The PDK used here is ASAP7 with modified .lib files: the timing, capacitance and power values were changed, while the .lef, .gds and wire RC files are unchanged. All results below are for the modified .lib, and differ from what the original PDK gives.

### src/rtl/hp_pkg.sv
// Shared constants, FSM encoding and binary16 classification helpers for the HP arithmetic datapath.
package hp_pkg;

   localparam int QBITS = 13;
   localparam logic signed [6:0] EBIAS = 7'sd15;

   localparam logic [15:0] QNAN_VAL = 16'hFFFF;
   localparam logic [1:0]  EXC_NAN  = 2'b11;
   localparam logic [1:0]  EXC_POS  = 2'b01;
   localparam logic [1:0]  EXC_NEG  = 2'b10;
   localparam logic [1:0]  EXC_ZERO = 2'b00;

   typedef enum logic [1:0] {
      IDLE = 2'd0,
      DIV  = 2'd1,
      NORM = 2'd2,
      DONE = 2'd3
   } hp_state_e;

   // Exponent field 0 covers both true zero and subnormals, which are flushed.
   function automatic logic is_zero(input logic [15:0] x);
      return (x[14:10] == 5'd0);
   endfunction

   function automatic logic is_inf(input logic [15:0] x);
      return (x[14:10] == 5'h1F) && (x[9:0] == 10'd0);
   endfunction

   function automatic logic is_nan(input logic [15:0] x);
      return (x[14:10] == 5'h1F) && (x[9:0] != 10'd0);
   endfunction

   function automatic logic [1:0] sign_exc(input logic s);
      return s ? EXC_NEG : EXC_POS;
   endfunction

endpackage

### src/rtl/hp_mant_div_step.sv
// One restoring-division step: emit a quotient bit and produce the shifted partial remainder.
module hp_mant_div_step (
   input  logic [12:0] rem,
   input  logic [10:0] d,
   output logic        qbit,
   output logic [12:0] rem_next
);

   logic [12:0] diff_s;

   // Compare, conditionally subtract, then shift left for the next bit.
   always_comb begin
      qbit   = (rem >= {2'b00, d});
      diff_s = rem - {2'b00, d};
      if (qbit) begin
         rem_next = {diff_s[11:0], 1'b0};
      end else begin
         rem_next = {rem[11:0], 1'b0};
      end
   end

endmodule

### src/rtl/hp_divider.sv
// Sequential binary16 divider: restoring radix-2 mantissa division, one quotient bit per clock,
// with valid/ready handshakes on the operand and result sides.
module hp_divider
   import hp_pkg::*;
(
   input  logic        clk,
   input  logic        rst,
   input  logic        in_valid,
   output logic        in_ready,
   input  logic [15:0] hp_inA,
   input  logic [15:0] hp_inB,
   output logic        out_valid,
   input  logic        out_ready,
   output logic [15:0] hp_quot,
   output logic [1:0]  Exceptions
);

   hp_state_e   state_r, state_s;
   logic [3:0]  cnt_r;
   logic [12:0] rem_r;
   logic [12:0] q_r;
   logic [10:0] d_r;
   logic [4:0]  ea_r, eb_r;
   logic        sign_r;
   logic [15:0] quot_r;
   logic [1:0]  exc_r;
   logic        out_valid_r;
   logic        in_ready_r;

   logic        accept_s, xfer_s, sign_in_s;
   logic        a_zero_s, a_inf_s, a_nan_s, b_zero_s, b_inf_s, b_nan_s;
   logic        special_s;
   logic [15:0] spec_quot_s;
   logic [1:0]  spec_exc_s;
   logic        step_qbit_s;
   logic [12:0] step_rem_s;
   logic [9:0]  mant_s, mant_rnd_s;
   logic        guard_s;
   logic signed [6:0] e_base_s, e_diff_s, e_rnd_s;
   logic [15:0] norm_quot_s;
   logic [1:0]  norm_exc_s;

   assign accept_s  = in_valid & in_ready_r;
   assign xfer_s    = out_valid_r & out_ready;
   assign sign_in_s = hp_inA[15] ^ hp_inB[15];

   assign in_ready   = in_ready_r;
   assign out_valid  = out_valid_r;
   assign hp_quot    = quot_r;
   assign Exceptions = exc_r;

   hp_mant_div_step u_step (
      .rem      (rem_r),
      .d        (d_r),
      .qbit     (step_qbit_s),
      .rem_next (step_rem_s)
   );

   // Classify the incoming operands and resolve results that need no division.
   always_comb begin
      a_zero_s    = is_zero(hp_inA);
      a_inf_s     = is_inf(hp_inA);
      a_nan_s     = is_nan(hp_inA);
      b_zero_s    = is_zero(hp_inB);
      b_inf_s     = is_inf(hp_inB);
      b_nan_s     = is_nan(hp_inB);
      special_s   = 1'b0;
      spec_quot_s = 16'h0000;
      spec_exc_s  = EXC_ZERO;
      if (a_nan_s || b_nan_s || (a_zero_s && b_zero_s) || (a_inf_s && b_inf_s)) begin
         special_s   = 1'b1;
         spec_quot_s = QNAN_VAL;
         spec_exc_s  = EXC_NAN;
      end else if (b_zero_s || a_inf_s) begin
         special_s   = 1'b1;
         spec_quot_s = {sign_in_s, 5'h1F, 10'h000};
         spec_exc_s  = sign_exc(sign_in_s);
      end else if (a_zero_s || b_inf_s) begin
         special_s   = 1'b1;
         spec_quot_s = {sign_in_s, 15'h0000};
         spec_exc_s  = EXC_ZERO;
      end else begin
         special_s   = 1'b0;
      end
   end

   // Normalise the quotient, round half-up on the guard bit and range-check the exponent.
   always_comb begin
      if (q_r[12]) begin
         mant_s   = q_r[11:2];
         guard_s  = q_r[1];
         e_base_s = EBIAS;
      end else begin
         mant_s   = q_r[10:1];
         guard_s  = q_r[0];
         e_base_s = EBIAS - 7'sd1;
      end
      e_diff_s = $signed({2'b00, ea_r}) - $signed({2'b00, eb_r}) + e_base_s;
      if (guard_s && (mant_s == 10'h3FF)) begin
         mant_rnd_s = 10'h000;
         e_rnd_s    = e_diff_s + 7'sd1;
      end else if (guard_s) begin
         mant_rnd_s = mant_s + 10'd1;
         e_rnd_s    = e_diff_s;
      end else begin
         mant_rnd_s = mant_s;
         e_rnd_s    = e_diff_s;
      end
      if (e_rnd_s >= 7'sd31) begin
         norm_quot_s = {sign_r, 5'h1F, 10'h000};
         norm_exc_s  = sign_exc(sign_r);
      end else if (e_rnd_s <= 7'sd0) begin
         norm_quot_s = {sign_r, 15'h0000};
         norm_exc_s  = EXC_ZERO;
      end else begin
         norm_quot_s = {sign_r, e_rnd_s[4:0], mant_rnd_s};
         norm_exc_s  = sign_exc(sign_r);
      end
   end

   // Next-state logic for the IDLE -> DIV -> NORM -> DONE sequence.
   always_comb begin
      state_s = state_r;
      case (state_r)
         IDLE: begin
            if (accept_s && special_s) begin
               state_s = DONE;
            end else if (accept_s) begin
               state_s = DIV;
            end else begin
               state_s = IDLE;
            end
         end
         DIV: begin
            if (cnt_r == 4'(QBITS - 1)) begin
               state_s = NORM;
            end else begin
               state_s = DIV;
            end
         end
         NORM: state_s = DONE;
         DONE: begin
            if (xfer_s) begin
               state_s = IDLE;
            end else begin
               state_s = DONE;
            end
         end
         default: state_s = IDLE;
      endcase
   end

   // State, datapath and registered handshake outputs.
   always_ff @(posedge clk) begin
      if (rst) begin
         state_r     <= IDLE;
         cnt_r       <= 4'd0;
         rem_r       <= 13'd0;
         q_r         <= 13'd0;
         d_r         <= 11'd0;
         ea_r        <= 5'd0;
         eb_r        <= 5'd0;
         sign_r      <= 1'b0;
         quot_r      <= 16'h0000;
         exc_r       <= EXC_ZERO;
         out_valid_r <= 1'b0;
         in_ready_r  <= 1'b1;
      end else begin
         state_r    <= state_s;
         in_ready_r <= (state_s == IDLE);
         // Result is presented from the second DONE cycle and held until transferred.
         out_valid_r <= (state_r == DONE) && !xfer_s;
         case (state_r)
            IDLE: begin
               if (accept_s) begin
                  rem_r  <= {2'b01, hp_inA[9:0]};
                  d_r    <= {1'b1, hp_inB[9:0]};
                  ea_r   <= hp_inA[14:10];
                  eb_r   <= hp_inB[14:10];
                  sign_r <= sign_in_s;
                  q_r    <= 13'd0;
                  cnt_r  <= 4'd0;
                  if (special_s) begin
                     quot_r <= spec_quot_s;
                     exc_r  <= spec_exc_s;
                  end
               end
            end
            DIV: begin
               rem_r <= step_rem_s;
               q_r   <= {q_r[11:0], step_qbit_s};
               cnt_r <= cnt_r + 4'd1;
            end
            NORM: begin
               quot_r <= norm_quot_s;
               exc_r  <= norm_exc_s;
               cnt_r  <= 4'd0;
            end
            DONE: begin
               cnt_r <= 4'd0;
            end
            default: begin
               cnt_r <= 4'd0;
            end
         endcase
      end
   end

endmodule

### config.mk
export PLATFORM = asap7
export DESIGN_NAME = hp_divider
export DESIGN_NICKNAME = d
export VERILOG_FILES = /design/src/rtl/hp_pkg.sv /design/src/rtl/hp_mant_div_step.sv /design/src/rtl/hp_divider.sv
export SDC_FILE = /design/constraint.sdc
export NUM_CORES = 1
export LEC_CHECK = 0
export BC_NLDM_LIB_FILES = /design/modified/asap7sc7p5t_AO_RVT_FF_nldm_211120.lib /design/modified/asap7sc7p5t_INVBUF_RVT_FF_nldm_220122.lib /design/modified/asap7sc7p5t_OA_RVT_FF_nldm_211120.lib /design/modified/asap7sc7p5t_SIMPLE_RVT_FF_nldm_211120.lib /design/modified/asap7sc7p5t_SEQ_RVT_FF_nldm_220123.lib
export BUFFER_PORTS_ARGS = -buffer_cell BUFx2_ASAP7_75t_R
export CORE_MARGIN = 1.5
export CORE_UTILIZATION = 45
export CORNER = BC
export CTS_CLUSTER_DIAMETER = 25
export DETAILED_ROUTE_END_ITERATION = 8
export HOLD_SLACK_MARGIN = 10.0
export PLACE_DENSITY = 0.65
export SYNTH_ARGS = -nofsm -noshare
export SYNTH_HDL_FRONTEND = slang
export SYNTH_SLANG_ARGS = --single-unit
### constraint.sdc
# times in ps, capacitances in fF
create_clock -name clk -period 390 [get_ports clk]
set_input_delay 78 -clock clk [delete_from_list [all_inputs] [get_ports clk]]
set_output_delay 78 -clock clk [all_outputs]
set_load 2 [all_outputs]
### asap7_excerpts/config.mk
# Excerpt of asap7/config.mk
# A value set with ?= is a default, which the design's own settings replace.
export DONT_USE_CELLS          = *x1p*_ASAP7* *xp*_ASAP7*
export DONT_USE_CELLS          += SDF* ICG*
export PLACE_DENSITY ?= 0.60
export MIN_ROUTING_LAYER       ?= M2
export MIN_CLK_ROUTING_LAYER   ?= M4
export MAX_ROUTING_LAYER       ?= M7
### asap7_excerpts/tech.lef
# Excerpt of asap7/lef/asap7_tech_1x_201209.lef
LAYER M2
  TYPE ROUTING ;
  DIRECTION HORIZONTAL ;
  WIDTH 0.018 ;
  PITCH 0.045 0.036 ;
END M2
LAYER M3
  TYPE ROUTING ;
  DIRECTION VERTICAL ;
  PITCH 0.036 ;
  WIDTH 0.018 ;
END M3
LAYER M4
  TYPE ROUTING ;
  DIRECTION HORIZONTAL ;
  PITCH 0.048 ;
  WIDTH 0.024 ;
END M4
LAYER M5
  TYPE ROUTING ;
  DIRECTION VERTICAL ;
  PITCH 0.048 ;
  WIDTH 0.024 ;
END M5
LAYER M6
  TYPE ROUTING ;
  DIRECTION HORIZONTAL ;
  PITCH 0.064 ;
  WIDTH 0.032 ;
END M6
LAYER M7
  TYPE ROUTING ;
  DIRECTION VERTICAL ;
  PITCH 0.064 ;
  WIDTH 0.032 ;
  TYPE ROUTING ;
  DIRECTION VERTICAL ;
END M7
# Excerpt of asap7/lef/asap7sc7p5t_28_R_1x_220121a.lef
SITE asap7sc7p5t
  CLASS CORE ;
  SIZE 0.054 BY 0.270 ;
END asap7sc7p5t
### asap7_excerpts/setRC.tcl
# Excerpt of asap7/setRC.tcl
# kohm/um and fF/um, for estimates until the routed wires are extracted.
set_layer_rc -layer M2 -resistance 4.62311E-02 -capacitance 1.84542E-01
set_layer_rc -layer M3 -resistance 3.63251E-02 -capacitance 1.53955E-01
set_layer_rc -layer M4 -resistance 2.03083E-02 -capacitance 1.89434E-01
set_layer_rc -layer M5 -resistance 1.93005E-02 -capacitance 1.71593E-01
set_layer_rc -layer M6 -resistance 1.18619E-02 -capacitance 1.76146E-01
set_layer_rc -layer M7 -resistance 1.25311E-02 -capacitance 1.47030E-01
set_wire_rc -signal -resistance 3.23151E-02 -capacitance 1.73323E-01
set_wire_rc -clock -resistance 5.13971E-02 -capacitance 1.44549E-01
### asap7_excerpts/modified/cells.lib
/* modified .lib (not the original values) */
/* An excerpt, not the whole library; the values are the modified ones that the flow read. It holds,
   for a selection of cell families, the type with the most total area after synthesis of the first
   run. It also covers part of the worst setup path after layout of the first run. Delay tables are
   given for some arcs of that path, cut to the rows and columns near its slews and loads. Of an
   arc's conditions, only those that set its delay on the path are kept. Further tables are
   examples, with their first few index points only. All files have the units and conditions of the
   first. Everything else is left out. */
/* /design/modified/asap7sc7p5t_AO_RVT_FF_nldm_211120.lib (modified) */
library (asap7sc7p5t_AO_RVT_FF_nldm_211120) {
  delay_model : table_lookup;
  capacitive_load_unit (1,ff);
  leakage_power_unit : "1pW";
  time_unit : "1ps";
  voltage_unit : "1V";
  nom_voltage : 0.77;
  lu_table_template (delay_template_7x7_x1) {
    variable_1 : input_net_transition;
    variable_2 : total_output_net_capacitance;
  }
  power_lut_template (power_template_7x7_x1) {
    variable_1 : input_transition_time;
    variable_2 : total_output_net_capacitance;
  }
  cell (AO21x1_ASAP7_75t_R) {
    area : 0.08748;
    leakage_power () {
      value : 72.9934;
    }
    pin (Y) {
      direction : output;
      function : "(A1 * A2) + (B)";
      max_capacitance : 46.08;
      internal_power () {
        related_pin : "B";
        when : "(!A1 * !A2)";
        rise_power (power_template_7x7_x1) {
          index_1 ("5, 10, 20");
          index_2 ("0.72, 1.44");
          values ( \
            "0.112107, 0.117381", \
            "0.106724, 0.111064", \
            "0.103572, 0.107506" \
          );
        }
      }
    }
    pin (A1) {
      direction : input;
      capacitance : 0.657208;
    }
    pin (A2) {
      direction : input;
      capacitance : 0.672223;
    }
    pin (B) {
      direction : input;
      capacitance : 0.672531;
    }
  }
  cell (AOI221x1_ASAP7_75t_R) {
    area : 0.20412;
    pin (Y) {
      direction : output;
      function : "(!A1 * !B1 * !C) + (!A1 * !B2 * !C) + (!A2 * !B1 * !C) + (!A2 * !B2 * !C)";
      max_capacitance : 46.08;
      timing () {
        related_pin : "B1";
        timing_sense : negative_unate;
        timing_type : combinational;
        when : "(A1 * !A2 * B2 * !C)";
        cell_rise (delay_template_7x7_x1) {
          index_1 ("10, 20, 40");
          index_2 ("0.72, 1.44");
          values ( \
            "7.90934, 10.0055", \
            "9.2762, 11.6435", \
            "11.1904, 14.0118" \
          );
        }
      }
    }
    pin (A1) {
      direction : input;
      capacitance : 1.0342;
    }
    pin (A2) {
      direction : input;
      capacitance : 0.985492;
    }
    pin (B1) {
      direction : input;
      capacitance : 1.03674;
    }
    pin (B2) {
      direction : input;
      capacitance : 0.99343;
    }
    pin (C) {
      direction : input;
      capacitance : 1.01054;
    }
  }
}
/* /design/modified/asap7sc7p5t_INVBUF_RVT_FF_nldm_220122.lib (modified) */
library (asap7sc7p5t_INVBUF_RVT_FF_nldm_211120) {
  lu_table_template (delay_template_7x7_x1) {
    variable_1 : input_net_transition;
    variable_2 : total_output_net_capacitance;
  }
  cell (BUFx2_ASAP7_75t_R) {
    area : 0.0729;
    leakage_power () {
      value : 66.9735;
    }
    pin (Y) {
      direction : output;
      function : "A";
      max_capacitance : 92.16;
      timing () {
        related_pin : "A";
        timing_sense : positive_unate;
        timing_type : combinational;
        cell_rise (delay_template_7x7_x1) {
          index_1 ("5, 10");
          index_2 ("1.44, 2.88");
          values ( \
            "10.908, 12.8739", \
            "12.2188, 14.1796" \
          );
        }
      }
    }
    pin (A) {
      direction : input;
      capacitance : 0.490486;
    }
  }
  cell (INVx1_ASAP7_75t_R) {
    area : 0.04374;
    leakage_power () {
      value : 15.0035;
    }
    pin (Y) {
      direction : output;
      function : "!A";
      max_capacitance : 46.08;
      timing () {
        related_pin : "A";
        timing_sense : negative_unate;
        timing_type : combinational;
        cell_fall (delay_template_7x7_x1) {
          index_1 ("10, 20");
          index_2 ("1.44, 2.88, 5.76");
          values ( \
            "6.82557, 9.77794, 15.4582", \
            "8.73777, 12.3487, 18.2743" \
          );
        }
      }
    }
    pin (A) {
      direction : input;
      capacitance : 0.656367;
    }
  }
}
/* /design/modified/asap7sc7p5t_OA_RVT_FF_nldm_211120.lib (modified) */
library (asap7sc7p5t_OA_RVT_FF_nldm_211120) {
  lu_table_template (delay_template_7x7_x1) {
    variable_1 : input_net_transition;
    variable_2 : total_output_net_capacitance;
  }
  power_lut_template (power_template_7x7_x1) {
    variable_1 : input_transition_time;
    variable_2 : total_output_net_capacitance;
  }
  cell (OA211x2_ASAP7_75t_R) {
    area : 0.11664;
    pin (Y) {
      direction : output;
      function : "(A1 * B * C) + (A2 * B * C)";
      max_capacitance : 92.16;
      timing () {
        related_pin : "B";
        timing_sense : positive_unate;
        timing_type : combinational;
        when : "(A1 * A2 * C)";
        cell_fall (delay_template_7x7_x1) {
          index_1 ("80, 160");
          index_2 ("2.88, 5.76");
          values ( \
            "36.2252, 39.5879", \
            "48.0871, 51.735" \
          );
        }
      }
    }
    pin (A1) {
      direction : input;
      capacitance : 0.579048;
    }
    pin (A2) {
      direction : input;
      capacitance : 0.610348;
    }
    pin (B) {
      direction : input;
      capacitance : 0.467608;
    }
    pin (C) {
      direction : input;
      capacitance : 0.478569;
    }
  }
  cell (OA21x2_ASAP7_75t_R) {
    area : 0.10206;
    leakage_power () {
      value : 112.473;
    }
    pin (Y) {
      direction : output;
      function : "(A1 * B) + (A2 * B)";
      max_capacitance : 92.16;
      internal_power () {
        related_pin : "B";
        when : "(!A1 * A2)";
        rise_power (power_template_7x7_x1) {
          index_1 ("5, 10");
          index_2 ("1.44, 2.88, 5.76");
          values ( \
            "0.159192, 0.166559, 0.174768", \
            "0.154866, 0.161744, 0.17039" \
          );
        }
      }
    }
    pin (A1) {
      direction : input;
      capacitance : 0.661642;
    }
    pin (A2) {
      direction : input;
      capacitance : 0.693884;
    }
    pin (B) {
      direction : input;
      capacitance : 0.680863;
    }
  }
}
/* /design/modified/asap7sc7p5t_SIMPLE_RVT_FF_nldm_211120.lib (modified) */
library (asap7sc7p5t_SIMPLE_RVT_FF_nldm_250407) {
  lu_table_template (delay_template_7x7) {
    variable_1 : input_net_transition;
    variable_2 : total_output_net_capacitance;
  }
  cell (AND2x2_ASAP7_75t_R) {
    area : 0.08748;
    cell_leakage_power : 49.3503;
    leakage_power () {
      value : 49.3503;
    }
    pin (Y) {
      direction : output;
      function : "(A * B)";
      max_capacitance : 92.16;
      timing () {
        related_pin : "A";
        timing_sense : positive_unate;
        timing_type : combinational;
        cell_rise (delay_template_7x7) {
          index_1 ("5, 10, 20");
          index_2 ("1.44, 2.88");
          values ( \
            "9.52887, 11.1605", \
            "10.1649, 11.795", \
            "11.3, 12.9387" \
          );
        }
      }
    }
    pin (A) {
      direction : input;
      capacitance : 0.548561;
    }
    pin (B) {
      direction : input;
      capacitance : 0.559701;
    }
  }
  cell (FAx1_ASAP7_75t_R) {
    area : 0.20412;
    pin (CON) {
      direction : output;
      function : "(!A * !B) + (!A * !CI) + (!B * !CI)";
      max_capacitance : 46.08;
    }
    pin (SN) {
      direction : output;
      function : "(A * B * !CI) + (A * !B * CI) + (!A * B * CI) + (!A * !B * !CI)";
      max_capacitance : 46.08;
      timing () {
        related_pin : "CI";
        timing_sense : non_unate;
        timing_type : combinational;
        cell_fall (delay_template_7x7) {
          index_1 ("5, 10, 20");
          index_2 ("2.88, 5.76, 11.52, 23.04");
          values ( \
            "34.1773, 57.0209, 102.59, 193.7", \
            "35.1377, 58.0407, 103.655, 194.739", \
            "37.0934, 60.0368, 105.666, 196.744" \
          );
        }
      }
    }
    pin (A) {
      direction : input;
      capacitance : 2.16588;
    }
    pin (B) {
      direction : input;
      capacitance : 2.3765;
    }
    pin (CI) {
      direction : input;
      capacitance : 1.75037;
    }
  }
  cell (MAJx2_ASAP7_75t_R) {
    area : 0.13122;
    cell_leakage_power : 113.849;
    leakage_power () {
      value : 113.849;
    }
    pin (Y) {
      direction : output;
      function : "(A * B) + (A * C) + (B * C)";
      max_capacitance : 92.16;
    }
    pin (A) {
      direction : input;
      capacitance : 0.699694;
    }
    pin (B) {
      direction : input;
      capacitance : 1.32574;
    }
    pin (C) {
      direction : input;
      capacitance : 1.14168;
    }
  }
  cell (NAND2x1_ASAP7_75t_R) {
    area : 0.08748;
    cell_leakage_power : 69.3717;
    leakage_power () {
      value : 69.3717;
    }
    pin (Y) {
      direction : output;
      function : "(!A) + (!B)";
      max_capacitance : 46.08;
      timing () {
        related_pin : "A";
        timing_sense : negative_unate;
        timing_type : combinational;
        cell_rise (delay_template_7x7) {
          index_1 ("5, 10, 20");
          index_2 ("0.72, 1.44, 2.88, 5.76");
          values ( \
            "5.73866, 7.22033, 10.1005, 15.7584", \
            "6.95155, 8.44207, 11.3418, 17.0206", \
            "9.09778, 10.8713, 13.8854, 19.5744" \
          );
        }
      }
    }
    pin (A) {
      direction : input;
      capacitance : 1.29478;
    }
    pin (B) {
      direction : input;
      capacitance : 1.29666;
    }
  }
  cell (NOR2x1_ASAP7_75t_R) {
    area : 0.08748;
    cell_leakage_power : 21.1015;
    leakage_power () {
      value : 21.1015;
    }
    pin (Y) {
      direction : output;
      function : "(!A * !B)";
      max_capacitance : 46.08;
      timing () {
        related_pin : "A";
        timing_sense : negative_unate;
        timing_type : combinational;
        cell_rise (delay_template_7x7) {
          index_1 ("5, 10, 20");
          index_2 ("0.72, 1.44, 2.88");
          values ( \
            "7.00172, 8.95111, 12.7639", \
            "8.25938, 10.271, 14.1028", \
            "9.87965, 12.278, 16.5358" \
          );
        }
      }
    }
    pin (A) {
      direction : input;
      capacitance : 1.10033;
    }
    pin (B) {
      direction : input;
      capacitance : 1.11523;
    }
  }
  cell (OR3x1_ASAP7_75t_R) {
    area : 0.08748;
    cell_leakage_power : 42.956;
    leakage_power () {
      value : 42.956;
    }
    pin (Y) {
      direction : output;
      function : "(A) + (B) + (C)";
      max_capacitance : 46.08;
    }
    pin (A) {
      direction : input;
      capacitance : 0.581789;
    }
    pin (B) {
      direction : input;
      capacitance : 0.545736;
    }
    pin (C) {
      direction : input;
      capacitance : 0.575179;
    }
  }
  cell (OR4x1_ASAP7_75t_R) {
    area : 0.10206;
    pin (Y) {
      direction : output;
      function : "(A) + (B) + (C) + (D)";
      max_capacitance : 46.08;
      timing () {
        related_pin : "D";
        timing_sense : positive_unate;
        timing_type : combinational;
        cell_rise (delay_template_7x7) {
          index_1 ("5, 10");
          index_2 ("0.72, 1.44");
          values ( \
            "9.4122, 11.2321", \
            "10.7204, 12.5352" \
          );
        }
      }
    }
    pin (A) {
      direction : input;
      capacitance : 0.584668;
    }
    pin (B) {
      direction : input;
      capacitance : 0.546144;
    }
    pin (C) {
      direction : input;
      capacitance : 0.544977;
    }
    pin (D) {
      direction : input;
      capacitance : 0.561094;
    }
  }
  cell (XNOR2x2_ASAP7_75t_R) {
    area : 0.16038;
    cell_leakage_power : 103.425;
    leakage_power () {
      value : 103.425;
    }
    pin (Y) {
      direction : output;
      function : "(A * B) + (!A * !B)";
      max_capacitance : 92.16;
      timing () {
        related_pin : "B";
        timing_sense : positive_unate;
        timing_type : combinational;
        when : "A";
        cell_fall (delay_template_7x7) {
          index_1 ("5, 10, 20, 40");
          index_2 ("1.44, 2.88");
          values ( \
            "18.1845, 20.7097", \
            "19.2331, 21.7557", \
            "21.3272, 23.836", \
            "24.8292, 27.4277" \
          );
        }
      }
    }
    pin (A) {
      direction : input;
      capacitance : 1.0606;
    }
    pin (B) {
      direction : input;
      capacitance : 0.994053;
    }
  }
}
/* /design/modified/asap7sc7p5t_SEQ_RVT_FF_nldm_220123.lib (modified) */
library (asap7sc7p5t_SEQ_RVT_FF_nldm_220123) {
  lu_table_template (delay_template_7x7) {
    variable_1 : input_net_transition;
    variable_2 : total_output_net_capacitance;
  }
  power_lut_template (passive_power_template_7x1) {
    variable_1 : input_transition_time;
  }
  cell (DFFHQNx1_ASAP7_75t_R) {
    area : 0.2916;
    leakage_power () {
      value : 100.968;
    }
    pin (QN) {
      direction : output;
      function : "IQN";
      max_capacitance : 46.08;
      timing () {
        related_pin : "CLK";
        timing_sense : non_unate;
        timing_type : rising_edge;
        cell_rise (delay_template_7x7) {
          index_1 ("5, 10, 20, 40");
          index_2 ("1.44, 2.88");
          values ( \
            "21.8809, 25.0944", \
            "22.7854, 26.0026", \
            "24.3227, 27.5357", \
            "26.5128, 29.7246" \
          );
        }
      }
    }
    pin (CLK) {
      direction : input;
      capacitance : 0.459369;
      internal_power () {
        when : "(!D * !QN)";
        fall_power (passive_power_template_7x1) {
          index_1 ("5, 10");
          values ( \
            "1.00002, 0.991943" \
          );
        }
      }
    }
    pin (D) {
      direction : input;
      capacitance : 0.546788;
    }
    ff (IQN,IQNN) {
      clocked_on : "CLK";
      next_state : "!D";
    }
  }
}
(results with the modified .lib)
### Use of the excerpt's cells after synthesis of the first run

Instances and area:

| cell | number | area (sq um) |
|---|---|---|
| DFFHQNx1 | 74 | 21.578 |
| AO21x1 | 44 | 3.849 |
| OA21x2 | 37 | 3.776 |
| OA211x2 | 32 | 3.732 |
| AND2x2 | 38 | 3.324 |
| XNOR2x2 | 20 | 3.208 |
| INVx1 | 73 | 3.193 |
| BUFx2 | 42 | 3.062 |
| OR3x1 | 33 | 2.887 |
| NAND2x1 | 28 | 2.449 |
| AOI221x1 | 8 | 1.633 |
| NOR2x1 | 17 | 1.487 |
| OR4x1 | 14 | 1.429 |
| MAJx2 | 9 | 1.181 |
| FAx1 | 5 | 1.021 |
| types not in the excerpt (28) | 124 | 16.548 |
| total | 598 | 74.358 |

### Slew, load and delay along the final worst setup path of the first run

With extracted wires. A load is pins plus wire; the timer also models wire resistance, so a delay can differ from the table's value at that load.

| launch | value |
|---|---|
| path type | register to register |
| launch clock arrival | 38.9 ps |

Arcs:

| cell | arc | transitions | wire delay to the input (ps) | input transition (ps) | load capacitance (fF) | cell delay (ps) | output arrival (ps) |
|---|---|---|---|---|---|---|---|
| DFFHQNx1 | CLK->QN | rise->rise | 0.0 | 12.7 | 1.88 | 24.2 | 63.1 |
| INVx1 | A->Y | rise->fall | 0.1 | 11.9 | 2.01 | 8.4 | 71.5 |
| NAND2x1 | A->Y | fall->rise | 0.1 | 11.1 | 1.86 | 9.5 | 81.1 |
| FAx1 | CI->SN | rise->fall | 0.1 | 12.4 | 6.59 | 60.7 | 142.0 |
| OA211x2 | B->Y | fall->fall | 1.5 | 86.3 | 2.99 | 37.2 | 180.7 |
| XNOR2x2 | B->Y | fall->fall | 0.2 | 12.0 | 2.81 | 21.8 | 202.7 |
| NAND2x1 | A->Y | fall->rise | 0.4 | 12.6 | 0.61 | 7.3 | 210.4 |
| OR4x1 | D->Y | rise->rise | 0.0 | 7.5 | 1.27 | 11.4 | 221.8 |
| AOI221x1 | B1->Y | rise->fall | 0.2 | 8.7 | 2.22 | 13.0 | 235.0 |
| AO211x2 | C->Y | fall->fall | 0.1 | 23.1 | 7.72 | 21.2 | 256.3 |
| OR4x1 | A->Y | fall->fall | 1.8 | 19.5 | 1.16 | 22.7 | 280.8 |
| AOI221x1 | B1->Y | fall->rise | 0.1 | 10.3 | 0.63 | 7.7 | 288.6 |

| at the end point | value |
|---|---|
| data arrival time | 288.6 ps |
| data required time | 420.7 ps |
| setup slack | 132.1 ps |

(results with the modified .lib)
==> impl_metrics.csv, run 1 <==
group,metric,value,unit
floorplan,fp.dieW,15.9,um
min_path,hp-class,"register to register",
yosys,ys.flop_type,"DFFHQNx1",
worst_setup_path,cp_cell_sequence,"INVx1 > NAND2x1 > FAx1 > OA211x2 > XNOR2x2 > NAND2x1 > OR4x1 > AOI221x1 > AO211x2 > OR4x1 > AOI221x1",
worst_setup_path,arrival,289,ps
timing,finalHoldViolCount,0,
worst_setup_path,worstRegToRegCells,11,
clock_network,cts_resized,0,
power,p_int,0.785,mW
worst_setup_path,path_class,"register to register",
yosys,synth.area.top_cells,"DFFHQNx1, AO21x1, OA21x2",
floorplan,io_pins,56,
worst_setup_path,cp-startpoint,"eb_r[0]$_SDFFE_PP0P_",
power,comb_power_share,36.8,%
clock_network,ctsHoldBuffers,0,
detailed_routing,m2_length,600,um
detailed_routing,vias_per_cell,7.25,
worst_setup_path,worstSetupEndpoint,"hp_quot[1]$_SDFFE_PP0P_",
worst_setup_path,rr_endpoint,"hp_quot[1]$_SDFFE_PP0P_",
yosys,ys_ff_latch,74,
clock_network,cts_num_sinks,74,
clock_network,cts_setup_buffers,0,
global_route,grt_pass1_vias,4834,
floorplan,row_count,47,
power,power-per-cell-area,14200,nW/um2
timing,period_needed,258,ps
timing,drv_slew,0,
yosys,yosys.area_share.xor_xnor,5.22,%
yosys,synth-simple-area-share,21.5,%
yosys,synth_fa_ha_area_share,2.96,%
worst_setup_path,critPathRequiredTime,421,ps
run,cap_violations,0,
detailed_routing,drc_errors,0,
worst_setup_path,crit_family,"compound AO/OA/AOI/OAI gates",
final_layout,final_nets,657,
worst_setup_path,reg2reg_setup_slack,132,ps
clock_network,clockRootBuffer,"BUFx4",
worst_setup_path,max_stage_delay,61,ps
timing,finalSetupViolCount,0,
yosys,synth_compound_area_share,31.7,%
timing,skew,2.96,ps
detailed_routing,dr.pass1.iters,4,
timing,max_slew.worst_pin.slew,181,ps
worst_setup_path,cp_slowest_cell,"FAx1",
detailed_routing,first_iter_violations,161,
detailed_routing,vias,5176,
yosys,synth_cell_types,43,
power,p_leak,35.4,nW
worst_setup_path,endpoint_kind,"register",
yosys,post_synth_inst_count,598,
place,post-place-cells,699,
yosys,synth_most_common_cell,"DFFHQNx1",
detailed_routing,drt_wl_total,1410,um
timing,rsz0062_at_grt,"false",
clock_network,htreeDepth,3,
global_route,grt_max_degree,44,
yosys,syn_area,74.4,um2
power,p_sw_share,30.2,%
worst_setup_path,worst-path-max-fanout,10,
detailed_routing,ant_nets,0,
yosys,synthTopCellsByCount,"DFFHQNx1, INVx1, AO21x1",
clock_network,clk_latency,40,ps
place,place_hpwl,1050,um
place,gp_congestion,0.532,
yosys,seq_area_frac_synth,29.0,%
worst_setup_path,r2r_start,"eb_r[0]$_SDFFE_PP0P_",
timing,clock.fmax,3880,MHz
clock_network,cts_tree,"done",
min_path,worstHoldStart,"hp_quot[9]$_SDFFE_PP0P_",
worst_setup_path,cp_num_buf_inv,1,
floorplan,design.die.area,251,um2
yosys,async_reset_ff_share,0,%
global_route,grt_usage,6.98,%
worst_setup_path,worstSetupStartpointType,"register",
final_layout,multi_input_area,45.6,um2
yosys,synth_top_area_share,29.0,%
final_layout,drive_above_1_share,36.9,%
final_layout,synthToLayoutAreaGrowth,6.35,%
yosys,yosys_warnings,1,
place,io_buffers,55,
detailed_routing,wl_m4,96,um
detailed_routing,wl_m3,666,um
final_layout,fillers,825,
clock_network,clk_pin_slew,13,ps
yosys,yosys.area.top_type,"DFFHQNx1",
final_layout,final_cells,714,
global_route,grt-ovfl-total,0,
timing,maxSlewHeadroom,43.4,%
power,clkPwrFrac,20.6,%
yosys,syn_area_per_cell,0.124,um2
power,max-vdd-ir-drop,0.00393,V
clock_network,cts.path.max_buffers,2,
clock_network,cts_buffers,9,
floorplan,core,162,um2
power,p_sw,0.339,mW
global_route,grt_pass1_wl,2290,um
final_layout,antenna_cells,0,
outcome,status,"complete, no violations",
final_layout,ff_latch_area,21.6,um2
worst_setup_path,cp.depth,11,
timing,fin_setup_tns,0,ps
yosys,syn-num-nets,639,
timing,finalCritPeriodShare,66.1,%
floorplan,start_util,45.8,%
floorplan,die_height,15.9,um
detailed_routing,wl_per_cell,1.98,um
power,seq_power_share,42.7,%
yosys,synth_comb_area_leader,"compound AO/OA/AOI/OAI gates",
==> cells by family after synthesis <==
family | after synthesis
AOI/OAI and AO/OA | 193
xor gates and xnor gates | 24
adders and majority gates | 14
buffers and inverters | 123
DFF | 74
and+or+nand+nor | 170
==> worst min path at each step <==
stage                                     to  cells after the start
floorplan           hp_quot[14]$_SDFFE_PP0P_                      1
global placement     hp_quot[5]$_SDFFE_PP0P_                      1
detailed placement   hp_quot[6]$_SDFFE_PP0P_                      1
CTS                  hp_quot[6]$_SDFFE_PP0P_                      1
global route         hp_quot[6]$_SDFFE_PP0P_                      1
finish               hp_quot[9]$_SDFFE_PP0P_                      1
==> layout by cell type (no fill, tap or decap), types with 14 or more instances in the layout <==
cell type / n
AND2x2: 38
AO21x1: 44
AOI211x1: 14
BUFx2: 57
DFFHQNx1: 74
INVx1: 73
NAND2x1: 28
NOR2x1: 17
OA211x2: 32
OA21x2: 37
OR3x1: 33
OR4x1: 14
XNOR2x2: 20
==> layout make-up <==
class                           instances  area share, %
Multi-Input combinational cell        401           57.7
Clock buffer                           14           2.19
Tap cell                               94           3.47
Sequential cell                        74           27.3
Timing Repair Buffer                   56           5.18
Inverter                               74           4.11
Clock inverter                          1         0.0737
==> power groups by stage <==
stage | sequential [mW] | clock (mW) | combinational, mW
after floorplan | 0.478 | 0 | 0.389
after global placement | 0.492 | 0 | 0.408
after detailed placement | 0.493 | 0 | 0.413
after CTS | 0.480 | 0.234 | 0.414
after global routing | 0.482 | 0.243 | 0.432
final | 0.480 | 0.231 | 0.413
==> state kept, by name, indices dropped and copies added, names as in the netlist <==
name        count
q_r            13
Exceptions      2
cnt_r           4
state_r         2
ea_r            5
eb_r            5
in_ready        1
rem_r          13
hp_quot        16
out_valid       1
sign_r          1
d_r            11
==> per-stage QoR <==
stage	utilization (%)	cell area, um2	hold WS, ps	power, mW	setup slack (ps)
2_1_floorplan	-	74.4	23.8	0.867	153
6_report	48.7	79.1	24.6	1.12	132
5_1_grt	48.7	79.1	25.1	1.16	123
4_1_cts	48.7	79.1	24.9	1.13	132
3_5_place_dp	47.6	77.3	24.5	0.905	112
3_3_place_gp	47.6	77.3	24.5	0.901	114
==> layer usage <==
layer / GRT usage (%) / part of all wire [%] / up-vias
M1: - / - / 2116
M4: 2.23 / 6.8 / 44
M6: 0 / 0 / 0
M7: 0 / 0 / -
M5: 2.50 / 3.5 / 0
M3: 13.2 / 47 / 190
M2: 16.2 / 42 / 2826
No activity file was read; power rests on OpenSTA's default activity.
==> inputs of run 2 (changes only) <==
==> constraint.sdc (replaced) <==
# times in ps, capacitances in fF
create_clock -name clk -period 260 [get_ports clk]
set_input_delay 52 -clock clk [delete_from_list [all_inputs] [get_ports clk]]
set_output_delay 52 -clock clk [all_outputs]
set_load 2 [all_outputs]
(results with the modified .lib)
==> impl_metrics.csv, run 2 (synthesis gave the netlist of run 1 again) <==
group,metric,value,unit
outcome,status,"complete, no violations",
floorplan,design.die.area,251,um2
clock_network,clk_pin_slew,15,ps
timing,drv_slew,0,
global_route,grt_pass1_wl,2330,um
timing,finalCritPeriodShare,95.6,%
clock_network,clk_latency,39,ps
timing,finalSetupViolCount,0,
power,p_leak,35.7,nW
worst_setup_path,path_class,"register to register",
final_layout,final_common_cell,"DFFHQNx1",
floorplan,core,162,um2
run,cap_violations,0,
clock_network,cts_setup_buffers,0,
final_layout,synthToLayoutAreaGrowth,6.84,%
detailed_routing,vias,5381,
global_route,grt_pass1_vias,4892,
clock_network,cts.path.max_buffers,2,
clock_network,clockRootBuffer,"BUFx4",
floorplan,start_util,45.8,%
clock_network,cts_buffers,9,
floorplan,die_height,15.9,um
timing,period_needed,249,ps
detailed_routing,dr.pass1.iters,4,
timing,max_slew.worst_pin.slew,85.6,ps
place,gp_congestion,0.518,
detailed_routing,vias_per_cell,7.44,
place,place_hpwl,1080,um
timing,clock.fmax,4020,MHz
final_layout,final_nets,665,
timing,finalHoldViolCount,0,
clock_network,cts_tree,"done",
detailed_routing,drt_wl_total,1440,um
detailed_routing,wl_per_cell,2.00,um
worst_setup_path,arrival,282,ps
global_route,grt-ovfl-total,0,
worst_setup_path,worstSetupStartpointType,"register",
clock_network,ctsHoldBuffers,0,
floorplan,row_count,47,
timing,skew,2.84,ps
timing,rsz0062_at_grt,"false",
detailed_routing,ant_nets,0,
final_layout,largest_register_ffs,16,
power,power-per-cell-area,20400,nW/um2
final_layout,drive_above_1_share,37.8,%
place,post-place-cells,707,
detailed_routing,drc_errors,0,
detailed_routing,first_iter_violations,178,
final_layout,antenna_cells,0,
clock_network,htreeDepth,3,
timing,fin_setup_tns,0,ps
place,place_ws,8.58,ps
worst_setup_path,endpoint_kind,"register",
final_layout,final_cells,723,
global_route,grt_usage,7.05,%
timing,maxSlewHeadroom,73.2,%
min_path,hp-class,"register to register",
floorplan,io_pins,56,
global_route,grt_max_degree,44,
power,max-vdd-ir-drop,0.00432,V
clock_network,cts_num_sinks,74,
worst_setup_path,worst-path-max-fanout,10,
final_layout,final_cell_mix,"DFFHQNx1, INVx1, BUFx2",
worst_setup_path,critPathRequiredTime,293,ps
final_layout,final_cell_area,79.4,um2
place,io_buffers,55,
place,postPlaceCellArea,78.0,um2
floorplan,fp.dieW,15.9,um
clock_network,cts_resized,0,
timing,finalWorstSetupSlack,11.3,ps
==> run 2: cell types whose count changed in the layout (fill, tap and decap cells not counted), sizes merged <==
cell  change
INV       +2
BUF       +7
==> run 2: path summary, 6_finish.rpt <==
check,cells past startpoint,slack [ps],startpoint,end
setup reg to reg,11,11,eb_r[0]$_SDFFE_PP0P_,hp_quot[1]$_SDFFE_PP0P_
hold / removal,1,25,hp_quot[6]$_SDFFE_PP0P_,hp_quot[6]$_SDFFE_PP0P_
hold reg to reg,1,25,hp_quot[6]$_SDFFE_PP0P_,hp_quot[6]$_SDFFE_PP0P_
setup / recovery,11,11,eb_r[0]$_SDFFE_PP0P_,hp_quot[1]$_SDFFE_PP0P_
==> run 2: power by group <==
part	switching, mW	internal, mW	leakage, nW
clock	0.138	0.136	0.714
sequential	0.0507	0.669	8.06
combinational	0.322	0.306	26.9
total	0.510	1.11	35.7
==> run 2: cell type report <==
cell class,count,area (um2)
clock buffer,13,1.21
sequential,74,21.6
fill,827,83.0
timing repair buffer,64,4.86
multi-input combinational,401,45.6
clock inverter,3,0.190
inverter,74,3.25
tap,94,2.74
==> run 2: critical path, stage by stage (launching register included) <==
cell and delay (ps):
DFFHQNx1 24, INVx1 9, NAND2x1 9, FAx1 59
OA211x2 36, XNOR2x2 21, NAND2x1 7, OR4x1 11
AOI221x1 13, AO211x2 21, OR4x1 22, AOI221x1 8
==> run 2: metal layers <==
| layer | track usage, % | wire length [um] | vias to the layer above |
|---|---|---|---|
| M5 | 2.17 | 40 | 0 |
| M7 | 0 | 0 | - |
| M4 | 2.22 | 111 | 42 |
| M3 | 13.6 | 685 | 244 |
| M1 | - | - | 2135 |
| M6 | 0 | 0 | 0 |
| M2 | 16.4 | 606 | 2960 |
==> run 2: stage by stage <==
stage | hold slack (ps) | util, % | power, mW
6_report | 24.6 | 48.9 | 1.62
5_1_grt | 25.5 | 48.9 | 1.67
4_1_cts | 24.8 | 48.9 | 1.63
3_5_place_dp | 24.4 | 48.1 | 1.37
3_3_place_gp | 24.4 | 48.1 | 1.36
2_1_floorplan | 23.8 | - | 1.30
==> inputs of run 3 (changes only) <==
--- a/config.mk
+++ b/config.mk
@@ -14,6 +14,7 @@
 export DETAILED_ROUTE_END_ITERATION = 8
 export HOLD_SLACK_MARGIN = 10.0
 export PLACE_DENSITY = 0.65
+export RECOVER_POWER = 100
 export SYNTH_ARGS = -nofsm -noshare
 export SYNTH_HDL_FRONTEND = slang
 export SYNTH_SLANG_ARGS = --single-unit
(results with the modified .lib)
==> impl_metrics.csv, run 3 (synthesis gave the netlist of run 1 again) <==
group,metric,value,unit
global_route,grt-ovfl-total,0,
floorplan,io_pins,56,
timing,hold_ws,24.6,ps
clock_network,htreeDepth,3,
detailed_routing,drc_errors,0,
clock_network,cts_resized,0,
place,gp_congestion,0.518,
detailed_routing,ant_nets,0,
floorplan,design.die.area,251,um2
final_layout,antenna_cells,0,
power,p_leak,35.5,nW
worst_setup_path,endpoint_kind,"register",
detailed_routing,drt_wl_total,1440,um
detailed_routing,wl_per_cell,1.99,um
power,power-per-cell-area,20400,nW/um2
clock_network,cts_buffers,9,
detailed_routing,dr.pass1.iters,4,
worst_setup_path,worst-path-max-fanout,10,
detailed_routing,vias,5392,
timing,max_slew.worst_pin.slew,85.4,ps
floorplan,start_util,45.8,%
worst_setup_path,cp_cell_sequence,"INVx1 > NAND2x1 > FAx1 > OA211x2 > XNOR2x2 > NAND2x1 > OR4x1 > AOI221x1 > AO211x2 > OR4x1 > AOI221x1",
worst_setup_path,worstSetupStartpointType,"register",
clock_network,cts_setup_buffers,0,
min_path,hp-class,"register to register",
timing,drv_slew,0,
detailed_routing,first_iter_violations,177,
timing,fin_setup_tns,0,ps
timing,finalSetupViolCount,0,
timing,rsz0062_at_grt,"false",
timing,finalHoldViolCount,0,
worst_setup_path,arrival,282,ps
floorplan,fp.dieW,15.9,um
floorplan,core,162,um2
floorplan,die_height,15.9,um
timing,maxSlewHeadroom,73.3,%
timing,period_needed,249,ps
power,total_power,1.62,mW
global_route,grt_max_degree,44,
global_route,grt_pass1_wl,2330,um
final_layout,synthToLayoutAreaGrowth,6.69,%
timing,skew,2.84,ps
worst_setup_path,crit_family,"compound AO/OA/AOI/OAI gates",
clock_network,cts.path.max_buffers,2,
timing,finalCritPeriodShare,95.7,%
worst_setup_path,critPathRequiredTime,293,ps
clock_network,cts_num_sinks,74,
final_layout,final_nets,665,
clock_network,ctsHoldBuffers,0,
run,cap_violations,0,
global_route,grt_pass1_vias,4892,
final_layout,drive_above_1_share,37.8,%
worst_setup_path,max_stage_delay,59,ps
clock_network,clk_pin_slew,15,ps
detailed_routing,vias_per_cell,7.46,
worst_setup_path,cp_slowest_cell,"FAx1",
worst_setup_path,reg2reg_setup_slack,11,ps
final_layout,final_cell_mix,"DFFHQNx1, INVx1, BUFx2",
worst_setup_path,cp_num_buf_inv,1,
worst_setup_path,path_class,"register to register",
clock_network,clk_latency,39,ps
final_layout,final_common_cell,"DFFHQNx1",
floorplan,row_count,47,
timing,clock.fmax,4020,MHz
global_route,grt_usage,7.05,%
place,place_hpwl,1080,um
place,io_buffers,55,
power,max-vdd-ir-drop,0.00432,V
clock_network,cts_tree,"done",
outcome,status,"complete, no violations",
final_layout,largest_register_ffs,16,
clock_network,clockRootBuffer,"BUFx4",
-- run 3: cell count changes in the layout (fill, tap and decap cells not counted) --
cell / change
BUFx2: +4
BUFx3: -3
BUFx6f: -1
-- run 3: power by group --
group | internal (mW) | switching [mW]
logic | 0.302 | 0.321
clock network | 0.136 | 0.138
registers | 0.669 | 0.0506
-- run 3: worst reg2reg max path, delay by kind of cell, from the launching register on --
family                   cells  stage delay [ps]
buffers and inverters        1                9
AND/OR/NAND/NOR              4               52
adder cells (fa/ha/maj)      1               59
AO/OA/AOI/OAI                4               79
flip-flops                   1               24
XOR/XNOR                     1               21
-- run 3: final timing paths --
path                                         startpoint                      end  cells past startpoint
worst max-delay path               eb_r[0]$_SDFFE_PP0P_  hp_quot[1]$_SDFFE_PP0P_                     11
worst min-delay path            hp_quot[6]$_SDFFE_PP0P_  hp_quot[6]$_SDFFE_PP0P_                      1
worst max register to register     eb_r[0]$_SDFFE_PP0P_  hp_quot[1]$_SDFFE_PP0P_                     11
worst min register to register  hp_quot[6]$_SDFFE_PP0P_  hp_quot[6]$_SDFFE_PP0P_                      1
-- run 3: per-layer routing --
layer | up-vias | GRT usage, % | wire length, um
M1 | 2135 | - | -
M2 | 2979 | 16.4 | 607
M3 | 236 | 13.6 | 685
M4 | 42 | 2.22 | 109
M5 | 0 | 2.17 | 40
M6 | 0 | 0 | 0
M7 | - | 0 | 0
-- run 3: metrics by stage --
| stage | std cells | setup slack [ps] | util, % | area [um2] |
|---|---|---|---|---|
| floorplan | 598 | 22.7 | - | 74.4 |
| global placement | 707 | 14.0 | 48.1 | 78.0 |
| detailed placement | 707 | 8.58 | 48.1 | 78.0 |
| CTS | 723 | 10.6 | 48.9 | 79.4 |
| global route | 723 | 4.11 | 48.8 | 79.3 |
| finish | 723 | 11.3 | 48.8 | 79.3 |
-- run 3: cell type report --
| type | count | area (um2) |
|---|---|---|
| Clock buffer | 13 | 1.21 |
| Clock inverter | 3 | 0.190 |
| Fill cell | 827 | 83.1 |
| Inverter | 74 | 3.25 |
| Multi-Input combinational cell | 401 | 45.6 |
| Sequential cell | 74 | 21.6 |
| Tap cell | 94 | 2.74 |
| Timing Repair Buffer | 64 | 4.74 |
